## src/rtl/game_pkg.sv

```systemverilog
// Shared game constants for the pixel-clock video/game pipeline.
// Screen geometry, coordinate width, sprite size and bullet pool size.
package game_pkg;
   localparam int SCREEN_W    = 640;
   localparam int SCREEN_H    = 480;
   localparam int COORD_W     = 10;
   localparam int SPRITE_SIZE = 32;
   localparam int MAX_BULLETS = 8;
endpackage

```

## src/rtl/slot_alloc.sv

```systemverilog
// Lowest-index free slot finder for the bullet pool (combinational).
// Ports: active (slot valid flags) -> idx (lowest free), any_free.
module slot_alloc
   import game_pkg::*;
#(
   parameter int N  = MAX_BULLETS,
   parameter int IW = $clog2(N)
) (
   input  logic [N-1:0]  active,
   output logic [IW-1:0] idx,
   output logic          any_free
);

   // Scan from the top so the lowest free index wins.
   always_comb begin
      idx      = '0;
      any_free = 1'b0;
      for (int k = N - 1; k >= 0; k--) begin
         if (!active[k]) begin
            idx      = IW'(k);
            any_free = 1'b1;
         end
      end
   end

endmodule

```

## src/rtl/player_bullet_controller.sv

```systemverilog
// Player bullet pool: spawn on fire, move up on a timer, free on hit/exit.
// Ports: clk25, reset_n (sync, active low), player_x/y, fire, bullet_hit
//   -> bullet_x/y_flat (slot k at [k*10 +: 10]), bullet_active_flat,
//   fire_ok (spawn pulse), active_count (popcount, one cycle behind).
// Option: define AUTO_FIRE_EN to fire on the level instead of the edge.
module player_bullet_controller
   import game_pkg::*;
#(
   parameter int          BULLET_COUNT   = 8,
   parameter logic [19:0] MOVE_PERIOD    = 20'd262143,
   parameter int          BULLET_SPEED   = 4,
   parameter logic [15:0] FIRE_COOLDOWN  = 16'd50000,
   parameter int          SPAWN_X_OFFSET = 15,
   parameter int          SPAWN_Y_OFFSET = 8
) (
   input  logic                           clk25,
   input  logic                           reset_n,
   input  logic [9:0]                     player_x,
   input  logic [9:0]                     player_y,
   input  logic                           fire,
   input  logic [BULLET_COUNT-1:0]        bullet_hit,
   output logic [10*BULLET_COUNT-1:0]     bullet_x_flat,
   output logic [10*BULLET_COUNT-1:0]     bullet_y_flat,
   output logic [BULLET_COUNT-1:0]        bullet_active_flat,
   output logic                           fire_ok,
   output logic [3:0]                     active_count
);

   localparam int CW = COORD_W;
   localparam int IW = $clog2(BULLET_COUNT);
   localparam int FW = CW * BULLET_COUNT;

   localparam logic [CW-1:0] SPD = CW'(BULLET_SPEED);
   localparam logic [CW-1:0] SPX = CW'(SPAWN_X_OFFSET);
   localparam logic [CW-1:0] SPY = CW'(SPAWN_Y_OFFSET);

   logic [FW-1:0]           r_x;
   logic [FW-1:0]           r_y;
   logic [BULLET_COUNT-1:0] r_active;
   logic                    r_fire_ok;
   logic [3:0]              r_count;
   logic [19:0]             r_move_cnt;
   logic [15:0]             r_cooldown;
   logic                    r_fire_prev;

   logic [IW-1:0]           w_idx;
   logic                    w_any_free;
   logic                    w_req;
   logic                    w_tick;
   logic                    w_spawn;
   logic [CW-1:0]           w_spawn_x;
   logic [CW-1:0]           w_spawn_y;
   logic [FW-1:0]           w_x_n;
   logic [FW-1:0]           w_y_n;
   logic [BULLET_COUNT-1:0] w_act_n;
   logic [3:0]              w_count;

   // Allocation looks only at the registered vector, so a slot freed
   // this cycle cannot be reused until the next one.
   slot_alloc #(
      .N  (BULLET_COUNT),
      .IW (IW)
   ) u_alloc (
      .active   (r_active),
      .idx      (w_idx),
      .any_free (w_any_free)
   );

`ifdef AUTO_FIRE_EN
   assign w_req = fire;
`else
   assign w_req = fire & ~r_fire_prev;
`endif

   assign w_tick    = (r_move_cnt == MOVE_PERIOD);
   assign w_spawn   = w_req && (r_cooldown == 16'd0) && w_any_free;
   assign w_spawn_x = player_x + SPX;
   assign w_spawn_y = (player_y < SPY) ? '0 : player_y - SPY;

   always_comb begin
      w_x_n   = r_x;
      w_y_n   = r_y;
      w_act_n = r_active;
      w_count = '0;
      for (int k = 0; k < BULLET_COUNT; k++) begin
         w_count = w_count + {3'b000, r_active[k]};
         // Hit wins over movement; retired slots keep their last x/y.
         if (bullet_hit[k]) begin
            w_act_n[k] = 1'b0;
         end else if (w_tick && r_active[k]) begin
            if (r_y[k*CW +: CW] < SPD)
               w_act_n[k] = 1'b0;
            else
               w_y_n[k*CW +: CW] = r_y[k*CW +: CW] - SPD;
         end
         // Spawn targets a slot that was inactive, so it is never moved.
         if (w_spawn && (w_idx == IW'(k))) begin
            w_x_n[k*CW +: CW] = w_spawn_x;
            w_y_n[k*CW +: CW] = w_spawn_y;
            w_act_n[k]        = 1'b1;
         end
      end
   end

   always_ff @(posedge clk25) begin
      if (!reset_n) begin
         r_x         <= '0;
         r_y         <= '0;
         r_active    <= '0;
         r_fire_ok   <= 1'b0;
         r_count     <= '0;
         r_move_cnt  <= '0;
         r_cooldown  <= '0;
         r_fire_prev <= 1'b0;
      end else begin
         r_x         <= w_x_n;
         r_y         <= w_y_n;
         r_active    <= w_act_n;
         r_fire_ok   <= w_spawn;
         r_count     <= w_count;
         r_fire_prev <= fire;
         r_move_cnt  <= w_tick ? 20'd0 : r_move_cnt + 20'd1;
         if (w_spawn)
            r_cooldown <= FIRE_COOLDOWN;
         else if (r_cooldown != 16'd0)
            r_cooldown <= r_cooldown - 16'd1;
      end
   end

   assign bullet_x_flat      = r_x;
   assign bullet_y_flat      = r_y;
   assign bullet_active_flat = r_active;
   assign fire_ok            = r_fire_ok;
   assign active_count       = r_count;

endmodule

```

## config.mk

```make
export PLATFORM = ihp-sg13g2
export DESIGN_NAME = player_bullet_controller
export DESIGN_NICKNAME = d
export VERILOG_FILES = /design/src/rtl/game_pkg.sv /design/src/rtl/slot_alloc.sv /design/src/rtl/player_bullet_controller.sv
export SDC_FILE = /design/constraint.sdc
export NUM_CORES = 1
export LEC_CHECK = 0
export BUFFER_PORTS_ARGS = -buffer_cell sg13g2_buf_2
export CAP_MARGIN = 20
export CORE_ASPECT_RATIO = 1.25
export CORE_MARGIN = 30
export CORE_UTILIZATION = 45
export DETAILED_ROUTE_END_ITERATION = 10
export PLACE_DENSITY = 0.75
export SLEW_MARGIN = 10
export SYNTH_ARGS = -nofsm -noshare
export SYNTH_HDL_FRONTEND = slang
export SYNTH_HIERARCHICAL = 1
export SYNTH_SLANG_ARGS = --single-unit
export TNS_END_PERCENT = 10
```

## constraint.sdc

```tcl
create_clock -name clk25 -period 3 [get_ports clk25]
set_input_delay 0.15 -clock clk25 [delete_from_list [all_inputs] [get_ports clk25]]
set_output_delay 0.15 -clock clk25 [all_outputs]
set_load 0.03 [all_outputs]
```

## ihp-sg13g2_excerpts/config.mk

```make
# Some lines of ihp-sg13g2/config.mk
# A value set with ?= is a default, which the design's own settings replace.
export DONT_USE_CELLS += \
sg13g2_lgcp_1 \
sg13g2_sighold \
sg13g2_slgcp_1 \
sg13g2_dfrbp_2
export CORE_MARGIN ?= 17.5
export PLACE_DENSITY ?= 0.65
export MIN_ROUTING_LAYER    ?= Metal2
export MAX_ROUTING_LAYER    ?= Metal5
```

## ihp-sg13g2_excerpts/tech.lef

```lef
# Some lines of ihp-sg13g2/lef/sg13g2_tech.lef
LAYER Metal2
  TYPE ROUTING ;
  DIRECTION VERTICAL ;
  PITCH 0.48 ;
  WIDTH 0.20 ;
END Metal2
LAYER Metal3
  TYPE ROUTING ;
  DIRECTION HORIZONTAL ;
  PITCH 0.42 ;
  WIDTH 0.20 ;
END Metal3
LAYER Metal4
  TYPE ROUTING ;
  DIRECTION VERTICAL ;
  PITCH 0.48 ;
  WIDTH 0.20 ;
END Metal4
LAYER Metal5
  TYPE ROUTING ;
  DIRECTION HORIZONTAL ;
  PITCH 0.42 ;
  WIDTH 0.20 ;
END Metal5
# Some lines of ihp-sg13g2/lef/sg13g2_stdcell.lef
SITE CoreSite
  CLASS CORE ;
  SIZE 0.48 BY 3.78 ;
END CoreSite
```

## ihp-sg13g2_excerpts/setRC.tcl

```tcl
# Some lines of ihp-sg13g2/setRC.tcl
# kohm/um and pF/um, for estimates until the routed wires are extracted.
set_layer_rc -layer Metal2 -resistance 2.53519E-03 -capacitance 1.69121E-04
set_layer_rc -layer Metal3 -resistance 1.54329E-03 -capacitance 1.82832E-04
set_layer_rc -layer Metal4 -resistance 6.31424E-04 -capacitance 1.66454E-04
set_layer_rc -layer Metal5 -resistance 6.84051E-04 -capacitance 8.57431E-05
set_wire_rc -signal -resistance 2.07259E-03 -capacitance 1.73072E-04
set_wire_rc -clock -resistance 2.48603E-03 -capacitance 1.44812E-04
```

## ihp-sg13g2_excerpts/cells.lib

```liberty
/* An excerpt, not the whole library; the values are those that the flow read. Cells: for some kinds
   of gate, the type with the most instances after synthesis of run 1. It also covers part of the
   worst setup path after layout of run 1. Delay tables are given for some arcs of that path, cut to
   the rows and columns near its slews and loads. Where several tables fit an arc's edges, the
   slowest sets its delay; tables that set no delay on this path are left out. The other tables are
   samples, cut to their first index points. Everything else is left out. */
/* ihp-sg13g2/lib/sg13g2_stdcell_typ_1p20V_25C.lib */
library (sg13g2_stdcell_typ_1p20V_25C) {
  delay_model : table_lookup;
  capacitive_load_unit (1,pf);
  leakage_power_unit : "1pW";
  time_unit : "1ns";
  voltage_unit : "1V";
  input_threshold_pct_fall : 50;
  input_threshold_pct_rise : 50;
  nom_temperature : 25;
  nom_voltage : 1.2;
  output_threshold_pct_fall : 50;
  output_threshold_pct_rise : 50;
  slew_lower_threshold_pct_fall : 20;
  slew_lower_threshold_pct_rise : 20;
  slew_upper_threshold_pct_fall : 80;
  slew_upper_threshold_pct_rise : 80;
  operating_conditions (sg13g2_stdcell_typ_1p20V_25C) {
    process : 1;
    temperature : 25;
    voltage : 1.2;
  }
  power_lut_template (POWER_7x7ds1) {
    variable_1 : input_transition_time;
    variable_2 : total_output_net_capacitance;
  }
  lu_table_template (TIMING_DELAY_7x7ds1) {
    variable_1 : input_net_transition;
    variable_2 : total_output_net_capacitance;
  }
  power_lut_template (passive_POWER_7x1ds1) {
    variable_1 : input_transition_time;
  }
  cell (sg13g2_a21oi_1) {
    area : 9.072;
    cell_leakage_power : 114.477;
    pin (Y) {
      direction : "output";
      function : "!((A1*A2)+B1)";
      max_capacitance : 0.3;
      timing () {
        related_pin : "B1";
        timing_sense : negative_unate;
        timing_type : combinational;
        when : "(A1 * !A2)";
        cell_fall (TIMING_DELAY_7x7ds1) {
          index_1 ("0.0186, 0.0966, 0.174");
          index_2 ("0.001, 0.0234");
          values ( \
            "0.0222611, 0.0743531", \
            "0.0440485, 0.120523", \
            "0.0556424, 0.155019" \
          );
        }
      }
      internal_power () {
        related_pin : "B1";
        rise_power (POWER_7x7ds1) {
          index_1 ("0.0186, 0.0966");
          index_2 ("0.001, 0.0234");
          values ( \
            "0.00220478, 0.00264468", \
            "0.00214634, 0.00240001" \
          );
        }
      }
    }
    pin (A1) {
      direction : "input";
      capacitance : 0.00301392;
    }
    pin (A2) {
      direction : "input";
      capacitance : 0.00304949;
    }
    pin (B1) {
      direction : "input";
      capacitance : 0.00287829;
    }
  }
  cell (sg13g2_buf_1) {
    area : 7.2576;
    pin (X) {
      direction : "output";
      function : "A";
      max_capacitance : 0.3;
      timing () {
        related_pin : "A";
        timing_sense : positive_unate;
        timing_type : combinational;
        cell_fall (TIMING_DELAY_7x7ds1) {
          index_1 ("0.0966, 0.174, 0.3294, 0.6408");
          index_2 ("0.0234, 0.039");
          values ( \
            "0.142136, 0.177085", \
            "0.163464, 0.198522", \
            "0.194589, 0.229552", \
            "0.237272, 0.27227" \
          );
        }
      }
    }
    pin (A) {
      direction : "input";
      capacitance : 0.00226339;
    }
  }
  cell (sg13g2_dfrbpq_1) {
    area : 48.9888;
    cell_leakage_power : 510.516;
    pin (Q) {
      direction : "output";
      function : "IQ";
      max_capacitance : 0.3;
      timing () {
        related_pin : "CLK";
        timing_sense : non_unate;
        timing_type : rising_edge;
        cell_fall (TIMING_DELAY_7x7ds1) {
          index_1 ("0.0186, 0.0966");
          index_2 ("0.0234, 0.039");
          values ( \
            "0.209118, 0.243731", \
            "0.246853, 0.281603" \
          );
        }
      }
    }
    pin (CLK) {
      direction : "input";
      capacitance : 0.00276968;
      internal_power () {
        rise_power (passive_POWER_7x1ds1) {
          index_1 ("0.0186, 0.0966, 0.174");
          values ( \
            "0.0110468, 0.0106605, 0.0106869" \
          );
        }
      }
    }
    pin (D) {
      direction : "input";
      capacitance : 0.00141962;
    }
    pin (RESET_B) {
      direction : "input";
      capacitance : 0.00508666;
    }
    ff (IQ,IQN) {
      clear : "RESET_B'";
      clocked_on : "CLK";
      next_state : "D";
    }
  }
  cell (sg13g2_nand2_1) {
    area : 7.2576;
    pin (Y) {
      direction : "output";
      function : "!(A*B)";
      max_capacitance : 0.3;
      timing () {
        related_pin : "A";
        timing_sense : negative_unate;
        timing_type : combinational;
        cell_rise (TIMING_DELAY_7x7ds1) {
          index_1 ("0.0186, 0.0966, 0.174, 0.3294");
          index_2 ("0.001, 0.0234, 0.039");
          values ( \
            "0.022718, 0.0868603, 0.130096", \
            "0.0437056, 0.129513, 0.174291", \
            "0.0541793, 0.163308, 0.213434", \
            "0.0673349, 0.215685, 0.278617" \
          );
        }
      }
    }
    pin (A) {
      direction : "input";
      capacitance : 0.00288593;
    }
    pin (B) {
      direction : "input";
      capacitance : 0.00297812;
    }
  }
  cell (sg13g2_nor2_1) {
    area : 7.2576;
    cell_leakage_power : 82.9235;
    pin (Y) {
      direction : "output";
      function : "!(A+B)";
      max_capacitance : 0.3;
    }
    pin (A) {
      direction : "input";
      capacitance : 0.00304068;
    }
    pin (B) {
      direction : "input";
      capacitance : 0.00291906;
    }
  }
}
```

* Yosys cells after proc, flatten, opt, wreduce, memory -nomap -nowiden
Cells that the tools add are included.
Cells by class: add/subtract/negate cells 19, order comparisons 9, equality and inequality tests 24, muxes and demuxes 83, bitwise logic cells 3, reductions and logical operators 64
Operators by type and width (count):
- $mux W10 | 33
- $lt A10 B3 Y1 const B | 8
- $sub A10 B3 Y10 const B | 8
- $reduce_bool A3 Y1 | 16
- $mux W1 | 40
- $mux W16 | 2
- $ne A2 B1 Y1 const B | 16
- $mux W3 | 8
- $reduce_and A3 Y1 | 8
- $add A20 B1 Y20 const B | 1
- $eq A20 B18 Y1 const B | 1
- $logic_and A1 B1 Y1 | 18
- $reduce_bool A2 Y1 | 9
- $add A4 B1 Y4 | 4
- $logic_not A16 Y1 | 1
- $reduce_and A2 Y1 | 8
- $reduce_bool A16 Y1 | 1
- $sub A16 B1 Y16 const B | 1
- $eq A3 B3 Y1 const B | 4
- $add A10 B4 Y10 const B | 1
- $lt A10 B4 Y1 const B | 1
- $sub A10 B4 Y10 const B | 1
- $eq A3 B2 Y1 const B | 2
- $add A3 B1 Y4 | 1
- 7 further kinds | 9
Storage, ports and cells: bits in registers 210, input bits 31, output and inout port bits 173, logic and storage cells 232

* Logic depth before layout (Yosys ltp)
Gate-level depths: netlist of run 1.
depth after elaboration 12, mapped depth 13, mapped depth without buffers 9

* By module
Netlist of run 1, hierarchy kept.
By module, submodules not included:
- player_bullet_controller | times used 1, cells an instance 1230, area each 20016.4 µm², sequential area each 10287.6 µm²
- slot_alloc | times used 1, cells an instance 16, area each 139.7 µm², sequential area each 0.0 µm²

* Worst setup path before layout of run 1
No wires, ideal clock.
path kind reg2reg, start point register r_active[2] (netlist: bullet_active_flat[2]), end point register r_x[7] (netlist: bullet_x_flat[7]), setup time 117 ps, data arrival time 1402 ps, data required time 2883 ps, path slack 1481 ps, cell stages (with the launch flop) 13, buffers on the path 4, period minus slack after synthesis 1519 ps, cells stage by stage dfrbpq_1 -> and2_1 -> nand2b_1 -> or2_1 -> nand3b_1 -> buf_1 -> buf_2 -> nor4_1 -> nand3_1 -> buf_2 -> buf_2 -> o21ai_1 -> and2_1
Between the ends: word-level cells in the longest chain between the ends 5, elaborated cells on any way between the ends 9, those cells by class mux: 6; reduce/logical: 3
RTL lines:
- start, declared | RTL line player_bullet_controller.sv:39 | logic [BULLET_COUNT-1:0] r_active;
- start signal, assigned | RTL line player_bullet_controller.sv:118 | r_active <= w_act_n;
- $mux W1 (3 in a row) | RTL line slot_alloc.sv:19 | if (!active[k]) begin
- named net w_any_free | RTL line player_bullet_controller.sv:47 | logic w_any_free;
- $logic_and A1 B1 Y1 | RTL line player_bullet_controller.sv:76 | assign w_spawn = w_req && (r_cooldown == 16'd0) && w_any_free;
- $logic_and A1 B1 Y1 | RTL line player_bullet_controller.sv:97 | if (w_spawn && (w_idx == IW'(k))) begin
- end signal, assigned | RTL line player_bullet_controller.sv:116 | r_x <= w_x_n;
- end, declared | RTL line player_bullet_controller.sv:37 | logic [FW-1:0] r_x;
The timed path passes the listed nets, and every way through them passes these cells. A chain may end at the register's enable or synchronous reset.

* Final worst setup path of run 1
start point register r_active[1] (netlist: bullet_active_flat[1]), end point register r_x[70] (netlist: bullet_x_flat[70])
Between the ends: word-level cells in the longest chain between the ends 4, elaborated cells on any way between the ends 7, those cells by class eq/ne: 1; mux: 4; reduce/logical: 2
RTL lines (RTL line):
- $mux W1 (2 in a row) | slot_alloc.sv:19
- named net w_any_free | player_bullet_controller.sv:47
- $logic_and A1 B1 Y1 | player_bullet_controller.sv:76
- $logic_and A1 B1 Y1 | player_bullet_controller.sv:97
The timed path passes the listed nets, and every way through them passes these cells.

* The excerpt's cells in the synthesized netlist of run 1
Cells by type:
- dfrbpq_1 | count 210, area of all instances 10287.6 µm²
- nor2_1 | count 172, area of all instances 1248.3 µm²
- a21oi_1 | count 146, area of all instances 1324.5 µm²
- nand2_1 | count 81, area of all instances 587.9 µm²
- buf_1 | count 64, area of all instances 464.5 µm²
- types not in the excerpt (30) | count 573, area of all instances 6243.3 µm²
- all cells | count 1246, area of all instances 20156.1 µm²

* Cell delays on the worst setup path of the routed design of run 1
Extracted parasitics: loads include the wires, and delays are computed at the effective capacitance, not at the whole load.
Launch: path kind reg2reg, launch clock arrival 0.3009 ns
Arc by arc:
- dfrbpq_1 | timing arc CLK to Q, transitions rise to fall, input wire delay 0.0000 ns, input transition 0.0262 ns, fanout 7, load 0.0321 pF, cell delay 0.2320 ns, arrival at the output 0.5329 ns
- nand2_1 | timing arc A to Y, transitions fall to rise, input wire delay 0.0002 ns, input transition 0.1038 ns, fanout 2, load 0.0070 pF, cell delay 0.0684 ns, arrival at the output 0.6016 ns
- nand2b_1 | timing arc A_N to Y, transitions rise to rise, input wire delay 0.0000 ns, input transition 0.0527 ns, fanout 2, load 0.0071 pF, cell delay 0.0845 ns, arrival at the output 0.6862 ns
- or2_1 | timing arc B to X, transitions rise to rise, input wire delay 0.0001 ns, input transition 0.0443 ns, fanout 1, load 0.0062 pF, cell delay 0.0788 ns, arrival at the output 0.7650 ns
- nand3b_1 | timing arc B to Y, transitions rise to fall, input wire delay 0.0001 ns, input transition 0.0360 ns, fanout 7, load 0.0313 pF, cell delay 0.2468 ns, arrival at the output 1.0119 ns
- buf_1 | timing arc A to X, transitions fall to fall, input wire delay 0.0005 ns, input transition 0.2746 ns, fanout 8, load 0.0336 pF, cell delay 0.2062 ns, arrival at the output 1.2185 ns
- nor3_1 | timing arc A to Y, transitions fall to rise, input wire delay 0.0001 ns, input transition 0.1115 ns, fanout 1, load 0.0058 pF, cell delay 0.1482 ns, arrival at the output 1.3668 ns
- nand3_1 | timing arc C to Y, transitions rise to fall, input wire delay 0.0001 ns, input transition 0.1188 ns, fanout 7, load 0.0434 pF, cell delay 0.3511 ns, arrival at the output 1.7180 ns
- buf_1 | timing arc A to X, transitions fall to fall, input wire delay 0.0004 ns, input transition 0.3712 ns, fanout 8, load 0.0322 pF, cell delay 0.2198 ns, arrival at the output 1.9383 ns
- buf_1 | timing arc A to X, transitions fall to fall, input wire delay 0.0002 ns, input transition 0.1085 ns, fanout 8, load 0.0350 pF, cell delay 0.1710 ns, arrival at the output 2.1095 ns
- nor2_1 | timing arc B to Y, transitions fall to rise, input wire delay 0.0005 ns, input transition 0.1141 ns, fanout 1, load 0.0042 pF, cell delay 0.0825 ns, arrival at the output 2.1926 ns
- a21oi_1 | timing arc B1 to Y, transitions rise to fall, input wire delay 0.0000 ns, input transition 0.0692 ns, fanout 1, load 0.0049 pF, cell delay 0.0483 ns, arrival at the output 2.2409 ns
- nor2_1 | timing arc B to Y, transitions fall to rise, input wire delay 0.0000 ns, input transition 0.0620 ns, fanout 1, load 0.0053 pF, cell delay 0.0750 ns, arrival at the output 2.3159 ns
End of the path: data arrival time 2.3159 ns, data required time 3.1681 ns, path slack 0.8522 ns

==> results_dict.tcl, run 1 <==
set metrics [dict create \
    io-pin-count 204 \
    grt_pass1_wl_mm 71.8 \
    netlist_area_um2 20200 \
    drive_above_1_share 0.156 \
    synthTopCellsByArea "dfrbpq_1 51%, a21oi_1 6.6%, nor2_1 6.2%" \
    tns_ns 0 \
    ir_drop_mv 6.92 \
    worstPathRequired_ns 3.17 \
    worstMarginPinSlew_ns 0.652 \
    whs_ns 0.0425 \
    cp-start-kind "register" \
    die_area_um2 73900 \
    final_core_util 0.559 \
    clockBufferDepth 3 \
    worstPathArrival_ns 2.32 \
    nets 1711 \
    yosysSeqAreaShare 0.510 \
    coreArea_um2 44200 \
    antenna_found_initial 0 \
    synth_top_area_cell "dfrbpq_1" \
    cts-root-buf "buf_8" \
    relSlewSlack 0.740 \
    synthCells 1246 \
    die_y_um 297 \
    synth-main-ff-cell "dfrbpq_1" \
    finalCritPeriodShare 0.716 \
    synthDistinctLibCells 35 \
    fillCellCount 2455 \
    worstSetupPathType "reg2reg" \
    area_growth_syn_to_layout_pct 22.5 \
    max-cap-violations 0 \
    p_leak_nw 1340 \
    synth_top_cell_area_share 0.510 \
    outcome "completed" \
    synth_common_cells "210 x dfrbpq_1, 172 x nor2_1, 146 x a21oi_1" \
    n_antenna_cell 0 \
    num_vias 9957 \
    clk_latency_ns 0.30 \
    io_buffers 203 \
    ctsHoldBuffers 0 \
    rsz0062_at_grt "false" \
    fin_crit_ns 2.15 \
    routed_via_density 5.93 \
    drv_fanout 0 \
    setup_ws_ns 0.852 \
    start_util 0.456 \
    ant_nets 0 \
    clkTransAtPathRegs_ns 0.03 \
    pwr_density_cell_nw_per_um2 286 \
    seq_area_um2 10300 \
    wl_per_cell_um 29.3 \
    final-setup-viol-count 0 \
    grt_usage 0.0848 \
    yosysWarnings 4 \
    post-place-ws_ns 0.901 \
    critPathCaptureType "register" \
    drc 0 \
    fmax_ghz 0.466 \
    postCtsSetupBuffers 0 \
    core.rowCount 62 \
    hold_class "in2reg" \
    hold_viol 0 \
    wl_mm 49.2 \
    ys_seq_elements 210 \
    drv_slew 0 \
    totalPowerFinal_mw 7.07 \
    clock_skew_ns 0.00455 \
    first_pass_iters 5 \
    path_max_fanout 8 \
    taps 0 \
    drt_iter0_markers 646 \
    cts_made_buffers 32 \
    cts_tree "done" \
    routabilityCongestion 0.541 \
    multi_input_comb_area_um2 8800 \
    grt_max_degree 9 \
    grt_pass1_vias 9551 \
    avgSynthCellArea_um2 16.2 \
    cts_resized 0 \
    post-synth-top-count-cell "dfrbpq_1" \
    die_x_um 249 \
    htreeDepth 2 \
    cts.sinks 210 \
    grt_overflow 0 \
    dp_hpwl_mm 39.3 \
]
==> per-stage QoR <==
step | cells | area (um2)
after global routing | 1680 | 24700
after global placement | 1646 | 23300
after CTS | 1680 | 24700
after floorplan | 1455 | 21700
after detailed placement | 1646 | 23300
final | 1680 | 24700
==> where the power goes <==
part / switching [mW] / internal (mW)
clock: 0.823 / 1.52
combinational: 0.450 / 0.239
sequential: 0.0683 / 3.97
==> worst max-delay path, cell delays in order (launching register included) <==
cell and delay [ns]:
dfrbpq_1 0.23, nand2_1 0.07, nand2b_1 0.08, or2_1 0.08
nand3b_1 0.25, buf_1 0.21, nor3_1 0.15, nand3_1 0.35
buf_1 0.22, buf_1 0.17, nor2_1 0.08, a21oi_1 0.05
nor2_1 0.07
==> path summary, 6_finish.rpt <==
path	startpoint	cells after the start	end	slack, ns
hold / removal	fire	2	r_fire_prev	0.04
setup reg to reg	bullet_active_flat[1]	12	bullet_x_flat[70]	0.85
setup / recovery	bullet_active_flat[1]	12	bullet_x_flat[70]	0.85
hold reg to reg	bullet_y_flat[0]	2	bullet_y_flat[0]	0.30
==> metal layers <==
metal,GRT usage,wire length (um),vias up
Metal1,-,-,5049
Metal2,0.217,26300,4596
Metal3,0.126,20500,308
Metal4,0.00502,2430,4
Metal5,0,35,-
==> cell families after synthesis <==
family,count (synthesis),synth area share
xor gates and xnor gates,92,0.0663
DFF,210,0.510
muxes,7,0.00630
and+or+nand+nor,531,0.238
other,1,0.000360
AOI/OAI and AO/OA,276,0.127
buffers and inverters,129,0.0525
==> sequential cells by signal, summed over array words and instances (netlist names) <==
signal,count
bullet_x_flat,80
fire_ok,1
bullet_active_flat,8
active_count,4
r_move_cnt,20
r_cooldown,16
bullet_y_flat,80
r_fire_prev,1
==> final cells by class <==
cell class | instances | share of cell area
Inverter | 24 | 0.00529
Tie cell | 210 | 0.0617
Multi-Input combinational cell | 906 | 0.356
Sequential cell | 210 | 0.417
Clock buffer | 34 | 0.0580
Timing Repair Buffer | 296 | 0.102
==> layout by cell type (no fill, tap or decap), types with 21 or more instances in the layout <==
cell type,Yosys,final
tiehi,1,210
buf_1,64,93
nand2b_1,21,21
nand2_1,81,81
xnor2_1,47,47
xor2_1,45,45
dfrbpq_1,210,210
inv_1,24,24
and2_1,45,45
nor4_1,24,24
a21oi_1,146,146
buf_2,31,203
nor2_1,172,172
buf_16,0,29
nand3_1,41,41
nor3_1,33,33
o21ai_1,119,119
(Power assumes the default switching activity.)
==> run 2: changes to the inputs <==
--- a/config.mk
+++ b/config.mk
@@ -5,6 +5,7 @@
 export SDC_FILE = /design/constraint.sdc
 export NUM_CORES = 1
 export LEC_CHECK = 0
+export ABC_AREA = 1
 export BUFFER_PORTS_ARGS = -buffer_cell sg13g2_buf_2
 export CAP_MARGIN = 20
 export CORE_ASPECT_RATIO = 1.25
==> constraint.sdc (replaced) <==
create_clock -name clk25 -period 2.05 [get_ports clk25]
set_input_delay 0.1025 -clock clk25 [delete_from_list [all_inputs] [get_ports clk25]]
set_output_delay 0.1025 -clock clk25 [all_outputs]
set_load 0.03 [all_outputs]
==> run 2 against run 1 <==
- the flow now finishes with violations (setup timing)
- core utilization up 5.0 points
- routed wire length increased by 1.6%
- sequential share of layout area down 2.1 points
- critical path type unchanged
- critical endpoint is now bullet_y_flat[48]
- highest routed layer is now Metal4
==> results_dict.tcl, run 2 <==
set metrics [dict create \
    grt_overflow 0 \
    netlist_area_um2 19600 \
    cts_made_buffers 32 \
    outcome "complete, but fails checks" \
    avgSynthCellArea_um2 14.9 \
    wl_metal3_mm 21.9 \
    worstSetupPathType "reg2reg" \
    die_x_um 246 \
    synthCells 1313 \
    nets 1914 \
    final_common_cell "buf_2" \
    drive_above_1_share 0.212 \
    die_y_um 293 \
    drc 0 \
    start_util 0.457 \
    hold_viol 0 \
    grt_pass1_wl_mm 72.6 \
    relSlewSlack 0.756 \
    hold_class "in2reg" \
    drt_iter0_markers 467 \
    wl_per_cell_um 26.6 \
    yosysSeqAreaShare 0.526 \
    metal2Wirelength_mm 25.8 \
    clkTransAtPathRegs_ns 0.03 \
    fin_crit_ns 2.08 \
    yosysWarnings 4 \
    clock_skew_ns 0.0106 \
    max-cap-violations 0 \
    die_area_um2 72200 \
    routabilityCongestion 0.572 \
    grt_max_degree 9 \
    drv_fanout 0 \
    synthTopCellsByArea "dfrbpq_1 53%, a21oi_1 8.9%, nor2_1 7.9%" \
    dp_hpwl_mm 40.0 \
    tns_ns -0.0441 \
    rsz0062_at_grt "true" \
    cp-start-kind "register" \
    worstPathRequired_ns 2.21 \
    worstMarginPinSlew_ns 0.611 \
    clk_latency_ns 0.30 \
    area_growth_syn_to_layout_pct 33.2 \
    worstPathArrival_ns 2.24 \
    antenna_found_initial 0 \
    grt_pass1_vias 9890 \
    pwr_density_cell_nw_per_um2 405 \
    ant_nets 0 \
    ir_drop_mv 10.7 \
    cts_tree "done" \
    ys_seq_elements 210 \
    synth_top_area_cell "dfrbpq_1" \
    synth-main-ff-cell "dfrbpq_1" \
    clockBufferDepth 3 \
    n_antenna_cell 0 \
    routed_via_density 5.47 \
    final-setup-viol-count 3 \
    grt_usage 0.0879 \
    critPathCaptureType "register" \
    dr_wl_metal4_mm 2.28 \
    cts.sinks 210 \
    core.rowCount 61 \
    mostFrequentLayoutCells "233 x buf_2, 210 x tiehi, 206 x dfrbpq_1" \
    violations "setup timing" \
    path_max_fanout 8 \
    htreeDepth 2 \
    drv_slew 0 \
    taps 0 \
    post-synth-top-count-cell "nor2_1" \
    instances_no_fill 1883 \
    cts-root-buf "buf_8" \
    io_buffers 203 \
    coreArea_um2 42800 \
    fmax_ghz 0.481 \
    io-pin-count 204 \
    setup_ws_ns -0.0282 \
    num_vias 10300 \
    synth_common_cells "212 x nor2_1, 210 x dfrbpq_1, 191 x a21oi_1" \
    wl_mm 50.0 \
    synth_top_cell_area_share 0.526 \
    finalCritPeriodShare 1.01 \
    place_inst 1816 \
    p_leak_nw 1210 \
    first_pass_iters 5 \
    synthDistinctLibCells 32 \
]
[run 2: changes by cell type after synthesis, moves of 24 or more]
cell,before,now
nand3_1,41,15
nor2_1,172,212
nor3_1,33,63
inv_1,24,127
a21oi_1,146,191
buf_1,64,32
nand2_1,81,137
and2_1,45,2
xor2_1,45,10
nor2b_1,17,41
[run 2: through the flow]
step                area (um2)  total power, mW  hold WS, ns   util  setup slack, ns
floorplan                21100             6.65        0.182      -           0.0638
global placement         23800             7.02        0.253  0.555          0.00850
detailed placement       23800             7.06        0.258  0.555          -0.0575
CTS                      25300             10.5      0.00337  0.590           0.0154
global route             26000             10.9       0.0121  0.608           -0.182
finish                   26000             10.6       0.0266  0.608          -0.0282
[run 2: final timing paths]
check	start	to	depth (start not counted)	slack (ns)
worst max register to register	r_move_cnt[0]	bullet_y_flat[48]	14	-0.03
worst min-delay path	bullet_hit[7]	bullet_active_flat[7]	3	0.03
worst max-delay path	r_move_cnt[0]	bullet_y_flat[48]	14	-0.03
worst min register to register	bullet_x_flat[36]	bullet_x_flat[36]	2	0.29
[run 2: worst max-delay path: stages, from the launching register on]
cell,delay [ns]
dfrbpq_2,0.19
nand2_2,0.07
nor3_2,0.11
nand4_1,0.18
nor3_2,0.14
nand4_1,0.20
nor3_2,0.15
nand4_1,0.19
nor3_2,0.16
buf_8,0.12
nand2_1,0.09
nand2_2,0.11
buf_1,0.10
nor2_1,0.04
nor3_1,0.10
[run 2: power by group]
part / internal [mW] / switching [mW]
sequential: 5.85 / 0.0948
combinational: 0.438 / 0.751
clock: 2.22 / 1.20
total: 8.51 / 2.04
[run 2: layout make-up]
| type | instances | area [um2] |
|---|---|---|
| Sequential cell | 210 | 10300 |
| Inverter | 135 | 775 |
| Clock buffer | 34 | 1430 |
| Multi-Input combinational cell | 903 | 8150 |
| Tie cell | 210 | 1520 |
| Fill cell | 2239 | 16800 |
| Timing Repair Buffer | 391 | 3870 |
[run 2: layer usage]
layer,vias up,GRT usage,share of wire
Metal1,5386,-,-
Metal2,4594,0.219,0.52
Metal3,313,0.140,0.44
Metal4,0,0.00132,0.045
Metal5,-,0,0
[run 2: kinds of logic after synthesis]
logic type      count (synthesis)  synth area share
compound gates                334             0.157
flops                         210             0.526
xor+xnor                       41            0.0304
other cells                     1          0.000371
simple gates                  528             0.219
buf+inv                       199            0.0674
[run 2: what timing repair did]
item	CTS	global route
setup endpoints to repair	96	183
endpoints found under the hold margin	2	0
setup buffers	1	30
gates resized for setup	8	114
hold buffers	2	0
gates cloned	0	0
pin swaps	1	33
==> run 3: changes to the inputs <==
==> constraint.sdc (replaced) <==
create_clock -name clk25 -period 2.68 [get_ports clk25]
set_input_delay 0.134 -clock clk25 [delete_from_list [all_inputs] [get_ports clk25]]
set_output_delay 0.134 -clock clk25 [all_outputs]
set_load 0.03 [all_outputs]
==> run 3 against run 2 <==
- the run now ends clean
- critical path depth stayed put
- first-iteration DRC count grew 5.1%
- core utilization shrank 3.0 points
- critical path type unchanged
- design area decreased by 5.0%
- register-to-register slack gained 0.27 ns
- via count is 3.6% lower
- cell count fell by 4.2%
==> results_dict.tcl, run 3 (synthesis gave the netlist of run 2 again) <==
set metrics [dict create \
    final_common_cell "buf_2" \
    wl_metal3_mm 21.9 \
    tns_ns 0 \
    htreeDepth 2 \
    worstPathArrival_ns 2.61 \
    cts_tree "done" \
    critPathCaptureType "register" \
    rsz0062_at_grt "false" \
    fillCellCount 2360 \
    worstSetupPathType "reg2reg" \
    ir_drop_mv 6.19 \
    mostFrequentLayoutCells "216 x buf_2, 210 x dfrbpq_1, 210 x tiehi" \
    worstPathRequired_ns 2.86 \
    grt_max_degree 9 \
    dr_wl_metal4_mm 1.95 \
    routed_via_density 5.51 \
    nets 1834 \
    cp-start-kind "register" \
    rrSetupSlack_ns 0.25 \
    fmax_ghz 0.411 \
    core.rowCount 61 \
    coreArea_um2 42800 \
    finalCritPeriodShare 0.908 \
    multi_input_comb_area_um2 7960 \
    drv_slew 0 \
    min_from "bullet_hit[6]" \
    metal2Wirelength_mm 24.4 \
    path_max_fanout 8 \
    final_core_util 0.578 \
    r2r_cells 14 \
    cts_made_buffers 32 \
    grt_usage 0.0863 \
    max-cap-violations 0 \
    taps 0 \
    io-pin-count 204 \
    area_growth_syn_to_layout_pct 26.6 \
    drc 0 \
    antenna_found_initial 0 \
    fin_crit_ns 2.43 \
    die_x_um 246 \
    grt_pass1_vias 9761 \
    outcome "completed" \
    clock_skew_ns 0.00596 \
    whs_path_depth 3 \
    hold_class "in2reg" \
    clkTransAtPathRegs_ns 0.03 \
    p_leak_nw 1260 \
    min_to "bullet_active_flat[6]" \
    num_vias 9926 \
    seq_area_um2 10300 \
    totalPowerFinal_mw 7.95 \
    routabilityCongestion 0.573 \
    ant_nets 0 \
    clockBufferDepth 3 \
    hold_viol 0 \
    die_area_um2 72200 \
    worstMarginPinSlew_ns 0.678 \
    cts-root-buf "buf_8" \
    drt_iter0_markers 491 \
    r2r_end "bullet_y_flat[45]" \
    dp_hpwl_mm 39.1 \
    cts.sinks 210 \
    wl_mm 48.3 \
    final-setup-viol-count 0 \
    clk_latency_ns 0.31 \
    drv_fanout 0 \
    wl_per_cell_um 26.8 \
    start_util 0.457 \
    r2r_start "r_move_cnt[0]" \
    pwr_density_cell_nw_per_um2 321 \
    relSlewSlack 0.730 \
    drive_above_1_share 0.165 \
    n_antenna_cell 0 \
    die_y_um 293 \
    first_pass_iters 5 \
    grt_pass1_wl_mm 71.0 \
    io_buffers 203 \
    grt_overflow 0 \
]
## run 3: worst max-delay path by stage
stage | start | to | slack (ns) | depth (start not counted)
final | r_move_cnt[0] | bullet_y_flat[45] | 0.25 | 14
after global routing | r_cooldown[0] | bullet_x_flat[65] | 0.002 | 20
after CTS | r_cooldown[0] | bullet_y_flat[7] | 0.11 | 19
after detailed placement | r_cooldown[0] | bullet_y_flat[7] | 0.13 | 19
after global placement | r_cooldown[0] | bullet_x_flat[44] | 0.27 | 19
after floorplan | r_cooldown[0] | bullet_x_flat[17] | 0.69 | 18
## run 3: metal layers
layer   part of all wire  track usage  vias up
Metal3              0.45        0.139      235
Metal2              0.51        0.209     4478
Metal4             0.040      0.00487        2
Metal5           0.00019            0        -
Metal1                 -            -     5211
## run 3: through the flow
stage	std cells	area, um2	hold slack (ns)	setup WS (ns)
detailed placement	1766	23300	0.277	0.131
floorplan	1522	21100	0.213	0.694
finish	1803	24700	0.0413	0.247
global route	1803	24700	0.0211	0.00245
global placement	1766	23300	0.267	0.270
CTS	1801	24700	0.0144	0.110
## run 3: where the power goes
part           internal, mW  switching [mW]  total [mW]
clock                  1.70           0.930        2.63
combinational         0.259           0.524       0.783
sequential             4.47          0.0675        4.54
total                  6.43            1.52        7.95
## run 3: worst max-delay path, stage by stage (launching register included)
cell and delay [ns]:
dfrbpq_1 0.20, nand2_2 0.07, nor3_2 0.14, nand4_1 0.20, nor3_2 0.16, nand4_1 0.20
nor3_2 0.16, nand4_1 0.22, nor3_2 0.27, buf_1 0.23, nand2_1 0.13, nand2_2 0.12
inv_2 0.09, nor2b_1 0.07, nor3_1 0.05
## run 3: layout make-up
type	instances	share of cell area
Clock buffer	34	0.0579
Sequential cell	210	0.416
Tie cell	210	0.0616
Inverter	135	0.0304
Multi-Input combinational cell	903	0.322
Timing Repair Buffer	311	0.113
## run 3: repair_timing
| action | 4_1_cts | 5_1_grt |
|---|---|---|
| endpoints found under the setup margin | 0 | 140 |
| hold buffers | 1 | 0 |
| endpoints found under the hold margin | 1 | 0 |
| resized for setup | 0 | 8 |
| setup buffers | 0 | 2 |
